===== config.mk =====
export PLATFORM = asap7
export DESIGN_NAME = rtl_bigreg_writer
export DESIGN_NICKNAME = d
export VERILOG_FILES = /design/src/rtl/axi_params_pkg.sv /design/src/rtl/mem_layout_pkg.sv /design/src/rtl/rtl_bigreg_writer.sv
export SDC_FILE = /design/constraint.sdc
export NUM_CORES = 1
export LEC_CHECK = 0
export BUFFER_PORTS_ARGS = -buffer_cell BUFx2_ASAP7_75t_R
export CAP_MARGIN = 20
export CORE_MARGIN = 1.2
export CORE_UTILIZATION = 52
export CORNER = BC
export CTS_BUF_LIST = BUFx16f_ASAP7_75t_R
export DETAILED_ROUTE_END_ITERATION = 7
export PLACE_DENSITY = 0.8
export RECOVER_POWER = 25
export SYNTH_ARGS = -nofsm -noshare
export SYNTH_HDL_FRONTEND = slang
export SYNTH_SLANG_ARGS = --single-unit

===== constraint.sdc =====
# times in ps, capacitances in fF
create_clock -name clk -period 169 [get_ports clk]
set_input_delay 16.9 -clock clk [delete_from_list [all_inputs] [get_ports clk]]
set_output_delay 16.9 -clock clk [all_outputs]
set_load 1 [all_outputs]

===== src/rtl/axi_params_pkg.sv =====
`default_nettype none
// ============================================================================
// Package     : axi_params_pkg
// Description : Bus-level parameters shared by the AXI-facing register logic.
//               A_DATA_WIDTH is the width of one mem-map word.
// Revision    : 1.0 - initial release
// ============================================================================
package axi_params_pkg;

   localparam int unsigned A_DATA_WIDTH = 32;

endpackage : axi_params_pkg
`default_nettype wire


===== src/rtl/mem_layout_pkg.sv =====
`default_nettype none
// ============================================================================
// Package     : mem_layout_pkg
// Description : Mem-map layout shared between the PL writers and the PS-side
//               register map: index width, block IDs, and the helpers and
//               state type used by the wide-register (bigreg) writer.
// Revision    : 1.0 - initial release
// ============================================================================
package mem_layout_pkg;

   // Width of a mem-map index.
   localparam int unsigned MEM_WIDTH         = 8;

   // Timestamp buffer block: BUFF_SAMPLES data words followed by a valid flag.
   localparam int unsigned BUFF_TIME_BASE_ID = 29;
   localparam int unsigned BUFF_SAMPLES      = 2;

   // Wide-register writer FSM states.
   typedef enum logic [1:0] {
      IDLE        = 2'd0,
      WRITE_WORD  = 2'd1,
      WRITE_VALID = 2'd2,
      WAIT_PS     = 2'd3
   } bigreg_state_t;

   // Mem-map index of word 'idx' in a block that starts at 'base'.
   function automatic logic [MEM_WIDTH-1:0] bigreg_word_id(input int unsigned base,
                                                          input int unsigned idx);
      return MEM_WIDTH'(base + idx);
   endfunction

endpackage : mem_layout_pkg
`default_nettype wire


===== src/rtl/rtl_bigreg_writer.sv =====
`default_nettype none
// ============================================================================
// Module      : rtl_bigreg_writer
// Description : Splits a wide value into NUM_WORDS mem-map words, writes them
//               to BASE_ID..BASE_ID+NUM_WORDS-1 (word 0 = LS slice), then
//               writes 1 to VALID_ID and waits for the PS to read it back.
// Revision    : 1.0 - initial release
//
// Ports
//   clk            in   single clock, rising edge
//   rst_n          in   synchronous active-low reset
//   data_in        in   NUM_WORDS*A_DATA_WIDTH value to publish
//   data_valid_in  in   value handshake: valid
//   data_ready_out out  value handshake: ready
//   mem_wr_id      out  mem-map index being written
//   mem_wr_data    out  write data
//   mem_wr_en      out  write request, held until mem_wr_ack
//   mem_wr_ack     in   write accepted (completes when en & ack)
//   ps_ack         in   pulse when the PS has read VALID_ID
//   busy           out  high in every state except IDLE
//   overwrite_cnt  out  unread values replaced (saturating)
//
// Configuration
//   RTL_BIGREG_OVERWRITE_EN : when defined, a new value may be accepted while
//                             waiting for the PS; it replaces the unread one
//                             and bumps overwrite_cnt. When undefined the
//                             writer blocks until ps_ack and the counter is 0.
// ============================================================================
module rtl_bigreg_writer
   import mem_layout_pkg::*;
   import axi_params_pkg::*;
#(
   parameter int unsigned BASE_ID   = BUFF_TIME_BASE_ID,
   parameter int unsigned NUM_WORDS = BUFF_SAMPLES        // 1..16
) (
   input  logic                              clk,
   input  logic                              rst_n,
   input  logic [NUM_WORDS*A_DATA_WIDTH-1:0] data_in,
   input  logic                              data_valid_in,
   output logic                              data_ready_out,
   output logic [MEM_WIDTH-1:0]              mem_wr_id,
   output logic [A_DATA_WIDTH-1:0]           mem_wr_data,
   output logic                              mem_wr_en,
   input  logic                              mem_wr_ack,
   input  logic                              ps_ack,
   output logic                              busy,
   output logic [15:0]                       overwrite_cnt
);

   localparam int unsigned      VALID_ID = BASE_ID + NUM_WORDS;
   localparam int unsigned      IDX_W    = (NUM_WORDS > 1) ? $clog2(NUM_WORDS) : 1;
   localparam logic [IDX_W-1:0] LAST_IDX = IDX_W'(NUM_WORDS - 1);

   bigreg_state_t                          state;
   logic [IDX_W-1:0]                       idx;
   logic [NUM_WORDS-1:0][A_DATA_WIDTH-1:0] latched;
   logic [IDX_W-1:0]                       next_idx;
   logic                                   accept;

   assign next_idx = idx + IDX_W'(1);

   // data_ready_out is only ever high in IDLE, or in WAIT_PS when overwrite
   // is enabled, so this is the single place a new value can enter.
   assign accept   = data_valid_in & data_ready_out;

   always_ff @(posedge clk) begin
      if (!rst_n) begin
         state          <= IDLE;
         idx            <= '0;
         latched        <= '0;
         mem_wr_en      <= 1'b0;
         mem_wr_id      <= '0;
         mem_wr_data    <= '0;
         data_ready_out <= 1'b1;
         busy           <= 1'b0;
`ifdef RTL_BIGREG_OVERWRITE_EN
         overwrite_cnt  <= '0;
`endif
      end else if (accept) begin
         // Word 0 goes out straight from data_in so it is on the bus the
         // cycle after acceptance.
         state          <= WRITE_WORD;
         idx            <= '0;
         latched        <= data_in;
         mem_wr_en      <= 1'b1;
         mem_wr_id      <= bigreg_word_id(BASE_ID, 0);
         mem_wr_data    <= data_in[A_DATA_WIDTH-1:0];
         data_ready_out <= 1'b0;
         busy           <= 1'b1;
`ifdef RTL_BIGREG_OVERWRITE_EN
         // A coincident ps_ack means the old value was read: no overwrite.
         if (state == WAIT_PS && !ps_ack && overwrite_cnt != 16'hFFFF) begin
            overwrite_cnt <= overwrite_cnt + 16'd1;
         end
`endif
      end else begin
         unique case (state)
            IDLE: begin
               // Waiting for a value; outputs already parked.
            end

            WRITE_WORD: begin
               // Without ack the id/data/en registers simply hold.
               if (mem_wr_ack) begin
                  if (idx == LAST_IDX) begin
                     state       <= WRITE_VALID;
                     mem_wr_id   <= MEM_WIDTH'(VALID_ID);
                     mem_wr_data <= A_DATA_WIDTH'(1);
                  end else begin
                     idx         <= next_idx;
                     mem_wr_id   <= bigreg_word_id(BASE_ID, 32'(next_idx));
                     mem_wr_data <= latched[next_idx];
                  end
               end
            end

            WRITE_VALID: begin
               if (mem_wr_ack) begin
                  state       <= WAIT_PS;
                  mem_wr_en   <= 1'b0;
                  mem_wr_id   <= '0;
                  mem_wr_data <= '0;
`ifdef RTL_BIGREG_OVERWRITE_EN
                  data_ready_out <= 1'b1;
`endif
               end
            end

            WAIT_PS: begin
               if (ps_ack) begin
                  state          <= IDLE;
                  data_ready_out <= 1'b1;
                  busy           <= 1'b0;
               end
            end

            default: begin
               state <= IDLE;
            end
         endcase
      end
   end

`ifndef RTL_BIGREG_OVERWRITE_EN
   assign overwrite_cnt = 16'd0;
`endif

endmodule : rtl_bigreg_writer
`default_nettype wire

==> results by group, run 1 <==
Placed design
  – RD Place Congestion: 0.546
  – DP Area: 56.7 um2
  – PortBufs: 108
  – Worst slack, placed: 10.6 ps
  – HPWL after detailed placement: 760 um

Clock network
  – Clk Latency, worst-skew pair: 37 ps
  – Clk slew on worst S/H paths: 9 ps
  – CTS tree: done
  – Max clock buf depth: 2
  – Setup bufs post-CTS: 0
  – H-tree level count: 3
  – # resized after CTS: 0
  – Root buffer cell: BUFx16f
  – Number of buffers created by CTS: 9
  – Hold-fix buffers, CTS: 3
  – Sink Count: 73

Cells and area
  – Most frequent cells in the layout: 111 x BUFx2, 75 x INVx1, 73 x DFFHQNx1
  – Reg area: 21.3 um2
  – Fill count: 519
  – Final instance area: 60.5 um2
  – Share of cells above drive strength 1: 0.431
  – Net count reported at finish: 565
  – Area occupied by multi-input gates: 19.5 um2
  – Diode count: 0
  – Commonest non-fill, non-tap cell in the layout: BUFx2
  – Synth-to-Final Area Change: 23.8%

GRT
  – M4 usage: 0.0425
  – First-pass GRT wire length: 1730 um
  – Gr usage total: 0.0893
  – Largest net degree at the start of global routing: 71
  – Busiest layer in global routing: M2
  – Remaining Overflow, GRT: 0
  – Vias in the first global route: 3689
  – M2 Use GR: 0.199
  – Grt M3 use: 0.165

STA
  – Slew @ Worst Pin: 86.1 ps
  – Clock Skews: 3.27 ps
  – Max Clk Rate: 6150 MHz
  – Final worst path period need: 163 ps
  – Setup TNS: 0 ps
  – RSZ-0062 raised after global routing: no
  – Worst setup margin: 6.40 ps
  – # setup viols final: 0
  – Final worst-path cycle share: 0.962
  – Slew HR: 0.731
  – Max Slew Vio Count: 0
  – Final Hold Vio Count: 0

Setup path
  – Startpoint types: register
  – Crit path capture type: register
  – Crit path DAT: 193 ps
  – Critical path fanouts, max: 30
  – Peak per-stage delay on the critical path: 52 ps
  – Critical path type: reg -> reg
  – Critical path, cell by cell: BUFx3 > OR3x1 > OA211x2
  – CP Data Required Time: 199 ps
  – Critical path's slowest cell: DFFHQNx1
  – Critical Path Start: data_ready_out
  – Critical R2R Launch: data_ready_out

Routing
  – Wire per inst: 1.88 um
  – M3 WL post-DR: 478 um
  – Via count: 3823
  – Initial DRT Pass Iterations: 4
  – DRT M2 WL: 402 um
  – Total wire length: 1070 um
  – M4 wire length: 128 um
  – Vias per cell: 6.70
  – Drt initial violations: 150
  – Post-route antenna net violation count: 0
  – # DRC: 0

Synth
  – YS warnings: 1
  – FF+latch count, synth: 73
  – Async SR Flop Fraction: 0
  – Syn Std Cell Area: 48.9 um2
  – Syn avg cell area: 0.124 um2
  – Netlist cell types: 24
  – Cells after synthesis: 393
  – Predominant post-synthesis flop cell: DFFHQNx1
  – Sequential element share of the synthesized area: 0.435

Die
  – Total core area: 90.8 um2
  – Die width: 12.1 um
  – Initial Util: 0.539
  – Site Rows: 35
  – Io pins: 128
  – Vert. Die Dim: 12.1 um
  – Die Footprint: 146 um2

Outcome
  – Status: complete, no violations

Min path
  – HP Class: in -> reg
  – Hold_sp: data_in[30]

Pwr
  – Pleak: 36.3 nW
  – Power Total: 1.90 mW
  – Pwr Density: 31400 mW/mm2
  – VDD IR max: 10.1 mV

Run
  – Number of max-cap violations: 0
worst max-delay path: cells and delay by family, from the launching register on:
family / cells / cell delay, ps
simple gates: 1 / 30
buf+inv: 1 / 35
flops: 1 / 52
compound gates: 1 / 26
cells by family (layout without fill, tap and decap cells):
| group | Yosys count | count (layout) | share of synthesized area |
|---|---|---|---|
| buffers and inverters | 128 | 218 | 0.165 |
| AO/OA/AOI/OAI | 111 | 111 | 0.253 |
| AND/OR/NAND/NOR | 79 | 79 | 0.143 |
| flip-flops | 73 | 73 | 0.435 |
| other | 1 | 19 | 0.000894 |
| XOR/XNOR | 1 | 1 | 0.00358 |
registers in the layout (all words and copies together) (netlist names):
register and count:
mem_wr_data 32, latched 32, mem_wr_en 1, mem_wr_id 3
state 2, data_ready_out 1, busy 1, idx 1
layer usage:
layer / vias to the layer above / part of all wire
M7: - / 0
M1: 1490 / -
M4: 80 / 0.12
M6: 0 / 0
M2: 1962 / 0.38
M3: 291 / 0.45
M5: 0 / 0.058
per-stage QoR:
step	hold WS (ps)	std cells	util
2_1_floorplan	28.0	411	-
3_3_place_gp	39.4	552	0.625
3_5_place_dp	39.5	552	0.625
4_1_cts	5.30	571	0.666
5_1_grt	6.46	571	0.666
6_report	7.65	571	0.666
path summary, 6_finish.rpt:
check	to	slack, ps	depth (start not counted)
worst max-delay path	latched[53]	6	3
worst min-delay path	mem_wr_data[30]	8	3
worst max register to register	latched[53]	6	3
worst min register to register	mem_wr_id[1]	48	2
synthesized netlist by cell type (2+ instances only):
cell type  number  area share
AO32x1         31       0.074
NAND2x1         4      0.0072
NOR2x1         35       0.063
DFFHQNx1       73        0.44
AOI21x1         2      0.0048
OR3x1          33       0.059
INVx1          75       0.067
OA21x2         34       0.071
BUFx2          44       0.066
BUFx12f         3       0.016
AND3x1          4      0.0072
AO21x1          5      0.0089
OA211x2        36       0.086
BUFx6f          4       0.012
final cells by class:
class | instances | area share
multi-input cells | 191 | 0.322
inverters | 76 | 0.0561
repair buffers | 126 | 0.163
tie cells | 19 | 0.0137
well taps | 70 | 0.0337
flip-flops and latches | 73 | 0.352
clock inverters | 6 | 0.00626
clock buffers | 10 | 0.0530
power by group:
part | internal (mW) | switching [mW] | leakage [nW]
clock | 0.548 | 0.299 | 3.49
sequential | 0.720 | 0.0266 | 11.8
combinational | 0.161 | 0.145 | 21.1
total | 1.43 | 0.470 | 36.3
No activity file was read; power rests on OpenSTA's default activity.
==> run 2: changes to the inputs <==
--- a/config.mk
+++ b/config.mk
@@ -7,11 +7,11 @@
 export LEC_CHECK = 0
 export BUFFER_PORTS_ARGS = -buffer_cell BUFx2_ASAP7_75t_R
 export CAP_MARGIN = 20
-export CORE_MARGIN = 1.2
 export CORE_UTILIZATION = 52
 export CORNER = BC
 export CTS_BUF_LIST = BUFx16f_ASAP7_75t_R
 export DETAILED_ROUTE_END_ITERATION = 7
+export GPL_ROUTABILITY_DRIVEN = 0
 export PLACE_DENSITY = 0.8
 export RECOVER_POWER = 25
 export SYNTH_ARGS = -nofsm -noshare
==> run 2 against run 1 <==
Combinational power about the same. Clock power down 6.3%. Sequential share of layout area up 0.14 points. Design area down 0.39%. Global-route usage up 0.42 points. Wire length down 2.2%. Worst hold slack worse by 1.4 ps. Power down 2.8%. Via count up 1.5%. Setup slack worse by 2.1 ps. Critical path depth up 2. Non-clock buffer count up 2.
==> results by group, run 2 (synthesis results as in run 1) <==
Outcome
  – Status: complete, no violations

Routing
  – Via count: 3880 (+1.5%)
  – Initial DRT Pass Iterations: 4 (unchanged)
  – Vias per cell: 6.77 (+1.1%)
  – # DRC: 0 (unchanged)
  – Wire per inst: 1.83 um (-2.6%)
  – Post-route antenna net violation count: 0 (unchanged)
  – Drt initial violations: 121 (-19%)
  – Total wire length: 1050 um (-2.2%)

STA
  – Slew HR: 0.684 (-0.0467)
  – Final worst-path cycle share: 0.974 (+0.0122)
  – Max Clk Rate: 6070 MHz (-1.2%)
  – Slew @ Worst Pin: 101 ps (+14.9 ps)
  – Max Slew Vio Count: 0 (unchanged)
  – Setup TNS: 0 ps (unchanged)
  – Final Hold Vio Count: 0 (unchanged)
  – Worst setup margin: 4.35 ps (-2.06 ps)
  – # setup viols final: 0 (unchanged)
  – RSZ-0062 raised after global routing: no
  – Final worst path period need: 165 ps (+2.06 ps)
  – Fin Hold WS: 6.25 ps (-1.40 ps)
  – Clock Skews: 3.61 ps (+0.334 ps)

Setup path
  – Crit path capture type: register
  – Critical path type: reg -> reg
  – Crit path DAT: 195 ps (+2 ps)
  – Startpoint types: register
  – CP Data Required Time: 199 ps (about the same)
  – Critical path fanouts, max: 28 (-6.7%)

Die
  – Initial Util: 0.536 (-0.00301)
  – Io pins: 128 (unchanged)
  – Die Footprint: 137 um2 (-6.5%)
  – Die width: 11.7 um (-3.3%)
  – Total core area: 91.3 um2 (+0.56%)
  – Site Rows: 35 (unchanged)
  – Vert. Die Dim: 11.7 um (-3.3%)

Min path
  – HP Class: in -> reg

Clock network
  – CTS tree: done
  – Clk Latency, worst-skew pair: 37 ps (about the same)
  – # resized after CTS: 0 (unchanged)
  – Sink Count: 73 (unchanged)
  – H-tree level count: 3 (unchanged)
  – Root buffer cell: BUFx16f
  – Max clock buf depth: 2 (unchanged)
  – Number of buffers created by CTS: 9 (unchanged)
  – Clk slew on worst S/H paths: 9 ps (about the same)

GRT
  – Vias in the first global route: 3749 (+1.6%)
  – Largest net degree at the start of global routing: 71 (unchanged)
  – M2 Use GR: 0.205 (+0.00582)
  – Gr usage total: 0.0935 (+0.00423)
  – Grt M3 use: 0.172 (+0.00708)
  – First-pass GRT wire length: 1650 um (-4.9%)
  – Remaining Overflow, GRT: 0 (unchanged)
  – Busiest layer in global routing: M2
  – M4 usage: 0.0400 (-0.00252)

Placed design
  – DP Area: 56.7 um2 (unchanged)
  – HPWL after detailed placement: 740 um (-2.7%)
  – Worst slack, placed: 10.1 ps (-0.503 ps)
  – Placed cell count: 554 (+0.36%)
  – PortBufs: 108 (unchanged)

Cells and area
  – Final instance area: 60.3 um2 (-0.39%)
  – Diode count: 0 (unchanged)
  – Net count reported at finish: 567 (+0.35%)
  – Commonest non-fill, non-tap cell in the layout: BUFx2
  – Most frequent cells in the layout: 111 x BUFx2, 75 x INVx1, 73 x DFFHQNx1
  – Synth-to-Final Area Change: 23.3%
  – Final Instance Count excl. Fillers: 573 (+0.35%)
  – Share of cells above drive strength 1: 0.433 (+0.00226)
  – Final core occ: 0.660 (-0.00628)
  – Largest regs: latched (32), mem_wr_data (32), mem_wr_id (3)

Pwr
  – VDD IR max: 10.3 mV (+2.1%)
  – Pleak: 36.0 nW (-0.88%)
  – Pwr Density: 30600 mW/mm2 (-2.4%)
  – Power Total: 1.85 mW (-2.8%)

Run
  – Number of max-cap violations: 0 (unchanged)
==> run 2: changes by cell type in the layout (fill, tap and decap cells not counted), sizes merged <==
cell | before | now
INV | 82 | 83
BUF | 136 | 137
==> run 2: worst paths after layout <==
check / startpoint / end / slack [ps] / cells after the start
min reg2reg: mem_wr_id[1] / mem_wr_id[1] / 47 / 2
min: data_in[29] / mem_wr_data[29] / 6 / 3
max: data_ready_out / mem_wr_data[12] / 4 / 5
max reg2reg: data_ready_out / mem_wr_data[12] / 4 / 5
==> run 2: area by class of cell <==
cell class	count	area (um2)
fillers	505	31.0
flip-flops and latches	73	21.3
multi-input cells	191	19.5
repair buffers	128	9.87
inverters	76	3.40
clock buffers	9	2.89
well taps	70	2.04
tie cells	19	0.831
clock inverters	7	0.467
==> run 2: worst max-delay path, cell delays in order (launching register included) <==
cell	delay, ps
DFFHQNx1	53
INVx6	10
AND2x4	20
BUFx6f	18
AO32x1	30
OA21x2	17
==> run 2: what timing repair did <==
| action | CTS | global route |
|---|---|---|
| setup buffers | 0 | 0 |
| endpoints found under the hold margin | 0 | 3 |
| hold buffers | 0 | 3 |
==> run 2: report_power, final <==
part	switching [mW]	total [mW]	internal (mW)
clock	0.296	0.794	0.498
sequential	0.0270	0.747	0.720
combinational	0.145	0.305	0.161
total	0.467	1.85	1.38
==> run 2: per-layer routing <==
metal	wire length [um]	share of wire
M2	372	0.36
M3	458	0.44
M4	145	0.14
M5	70	0.067
M6	0	0
M7	0	0
==> run 3: changes to the inputs <==
--- a/config.mk
+++ b/config.mk
@@ -5,13 +5,15 @@
 export SDC_FILE = /design/constraint.sdc
 export NUM_CORES = 1
 export LEC_CHECK = 0
+export ABC_AREA = 1
 export BUFFER_PORTS_ARGS = -buffer_cell BUFx2_ASAP7_75t_R
 export CAP_MARGIN = 20
-export CORE_UTILIZATION = 52
+export CORE_UTILIZATION = 54
 export CORNER = BC
 export CTS_BUF_LIST = BUFx16f_ASAP7_75t_R
 export DETAILED_ROUTE_END_ITERATION = 7
 export GPL_ROUTABILITY_DRIVEN = 0
+export HOLD_SLACK_MARGIN = 8.0
 export PLACE_DENSITY = 0.8
 export RECOVER_POWER = 25
 export SYNTH_ARGS = -nofsm -noshare
==> run 3 against run 2 <==
Non-clock buffer count grew 43. First-iteration DRC count grew 7.4%. Clock-buffer cell count grew 1. Design area grew 29%. Setup slack lost 0.36 ps. Synthesized area grew 26%. Flip-flop and latch count is the same. Global-route usage is essentially flat. Via count grew 14%. Highest routed layer unchanged.
==> results by group, run 3 <==
Routing
  – Initial DRT Pass Iterations: 3 (-1)
  – # DRC: 0 (unchanged)
  – Vias per cell: 6.07 (-10%)
  – Total wire length: 1160 um (+11%)
  – Post-route antenna net violation count: 0 (unchanged)
  – Drt initial violations: 130 (+7.4%)
  – Wire per inst: 1.60 um (-13%)
  – Via count: 4427 (+14%)

Cells and area
  – Share of cells above drive strength 1: 0.399 (-0.0340)
  – Net count reported at finish: 715 (+26%)
  – Largest regs: latched (32), mem_wr_data (32), mem_wr_id (3)
  – Synth-to-Final Area Change: 25.8%
  – Final instance area: 77.6 um2 (+29%)
  – Commonest non-fill, non-tap cell in the layout: BUFx2
  – Most frequent cells in the layout: 144 x BUFx2, 135 x NAND2x1, 73 x DFFHQNx1
  – Area occupied by multi-input gates: 33.4 um2 (+71%)
  – Reg area: 21.3 um2 (unchanged)
  – Fill count: 560 (+11%)
  – Final Instance Count excl. Fillers: 729 (+27%)
  – Diode count: 0 (unchanged)

Setup path
  – Critical path fanouts, max: 13 (-54%)
  – CP Data Required Time: 197 ps (-3 ps)
  – Critical path type: reg -> reg
  – Startpoint types: register
  – Crit path DAT: 193 ps (-2 ps)
  – Reg-to-Reg End: mem_wr_id[3]
  – Critical R2R Launch: data_ready_out
  – Worst Reg2Reg Path Length in Cells: 7 (+2)
  – Crit path capture type: register
  – R2R setup slack: 4 ps (about the same)

Run
  – Number of max-cap violations: 0 (unchanged)

Clock network
  – H-tree level count: 3 (unchanged)
  – Number of buffers created by CTS: 9 (unchanged)
  – Clk slew on worst S/H paths: 9 ps (about the same)
  – Sink Count: 73 (unchanged)
  – CTS tree: done
  – Clk Latency, worst-skew pair: 38 ps (about the same)
  – Root buffer cell: BUFx16f
  – Max clock buf depth: 2 (unchanged)

Synth
  – Cell taking the most area after synthesis: DFFHQNx1
  – Netlist cell types: 20 (-17%)
  – Sequential element share of the synthesized area: 0.345 (-0.0901)
  – Async SR Flop Fraction: 0 (unchanged)
  – Predominant post-synthesis flop cell: DFFHQNx1
  – Yosys top cell area share: 0.345 (-0.0901)
  – Adder-cell share of the synthesized area: 0 (unchanged)
  – Post-synthesis xor/xnor area fraction: 0.00284 (-0.000741)
  – Largest family of logic cells by synthesized area: simple AND/OR/NAND/NOR gates
  – Syn Std Cell Area: 61.7 um2 (+26%)
  – Compound-Gate Fraction of Synth Area: 0.219 (-0.0337)
  – Simple-Gate Fraction of Synth Area: 0.318 (+0.175)
  – Count leader, synth: NAND2x1
  – Cells after synthesis: 502 (+28%)
  – Synth area leaders: DFFHQNx1 35%, NAND2x1 19%, OAI21x1 7.2%
  – FF+latch count, synth: 73 (unchanged)
  – Most instantiated cells after synthesis: 136 x NAND2x1, 73 x DFFHQNx1, 49 x BUFx2, 48 x INVx1, 38 x OAI21x1
  – Syn avg cell area: 0.123 um2 (-1.3%)
  – YS warnings: 1 (unchanged)

Die
  – Io pins: 128 (unchanged)
  – Die Footprint: 161 um2 (+18%)
  – Die width: 12.7 um (+8.5%)
  – Vert. Die Dim: 12.7 um (+8.5%)
  – Total core area: 112 um2 (+23%)
  – Site Rows: 39 (+11%)
  – Initial Util: 0.551 (+0.0152)

Placed design
  – DP Area: 70.9 um2 (+25%)
  – HPWL after detailed placement: 871 um (+18%)
  – PortBufs: 108 (unchanged)
  – Placed cell count: 674 (+22%)

GRT
  – First-pass GRT wire length: 1980 um (+20%)
  – Largest net degree at the start of global routing: 59 (-17%)
  – Remaining Overflow, GRT: 0 (unchanged)
  – Gr usage total: 0.0933 (-0.000217)
  – Vias in the first global route: 4488 (+20%)

STA
  – Clock Skews: 2.98 ps (-0.622 ps)
  – Setup TNS: 0 ps (unchanged)
  – Slew HR: 0.792 (+0.108)
  – Final worst path period need: 165 ps (+0.361 ps)
  – Max Slew Vio Count: 0 (unchanged)
  – Final Hold Vio Count: 0 (unchanged)
  – RSZ-0062 raised after global routing: yes
  – Slew @ Worst Pin: 66.5 ps (-34.5 ps)
  – Final worst-path cycle share: 0.976 (+0.00213)
  – # setup viols final: 0 (unchanged)
  – Max Clk Rate: 6060 MHz (-0.22%)

Pwr
  – Pleak: 50.2 nW (+39%)
  – VDD IR max: 13.2 mV (+28%)
  – Pwr Density: 26900 mW/mm2 (-12%)
  – Power Total: 2.09 mW (+13%)

Min path
  – Hold worst-path end: mem_wr_data[30]
  – WHS Path Cells: 5 (+2)
  – Hold_sp: data_in[30]
  – HP Class: in -> reg

Outcome
  – Status: complete, no violations
run 3: cell count changes after synthesis, sizes merged, moves of 29 or more:
| cell | delta |
|---|---|
| AOI21 | +35 |
| OAI21 | +37 |
| OR3 | -33 |
| AO32 | -31 |
| NAND2 | +162 |
| OA21 | -29 |
run 3: how the worst max path moves through the flow:
stage | startpoint | slack [ps] | to
after detailed placement | data_ready_out | -0.9 | mem_wr_data[28]
after CTS | data_ready_out | 0.1 | mem_wr_data[7]
after global placement | data_ready_out | 3 | mem_wr_data[27]
final | data_ready_out | 4 | mem_wr_id[3]
after global routing | data_ready_out | 0.05 | mem_wr_data[7]
after floorplan | state[0] | -0.7 | mem_wr_data[0]
run 3: cell families after synthesis:
kind of cell	Yosys count
and+or+nand+nor	204
DFF	73
AOI/OAI and AO/OA	117
xor gates and xnor gates	1
buffers and inverters	106
other	1
run 3: where the power goes:
part | total (mW) | leakage, nW | switching [mW] | internal [mW]
Clock | 0.848 | 3.49 | 0.300 | 0.548
Sequential | 0.757 | 11.8 | 0.0303 | 0.727
Combinational | 0.486 | 34.9 | 0.271 | 0.215
run 3: timing repair:
item,4_1_cts,5_1_grt
endpoints found under the hold margin,37,0
pin swaps,0,1
setup buffers,1,2
hold buffers,36,0
gates resized for setup,0,3
endpoints found under the setup margin,25,27
run 3: stage by stage:
stage	utilization	hold WS [ps]	worst slack [ps]
after floorplan	-	28.0	-0.725
after detailed placement	0.633	39.4	-0.896
after global routing	0.693	9.20	0.0479
after CTS	0.690	8.28	0.145
after global placement	0.633	39.3	3.48
final	0.693	9.04	3.98
run 3: per-layer routing:
layer / track usage / vias to the layer above / wire (um)
M1: - / 1819 / -
M4: 0.0373 / 76 / 105
M2: 0.200 / 2307 / 434
M7: 0 / - / 0
M5: 0.0362 / 0 / 61
M6: 0 / 0 / 0
M3: 0.184 / 225 / 561
run 3: final cells by class:
cell class / count / area share
well taps: 78 / 0.0293
clock inverters: 6 / 0.00488
clock buffers: 10 / 0.0413
repair buffers: 171 / 0.180
inverters: 50 / 0.0291
tie cells: 19 / 0.0107
multi-input cells: 322 / 0.430
flip-flops and latches: 73 / 0.274
run 3: worst max-delay path, stage by stage, from the launching register on:
cell and delay, ps:
DFFHQNx1 44, NOR2x2 18, INVx3 12, OAI21x1 19, BUFx3 21, BUFx12f 15, NOR2x1 8, OA21x2 16
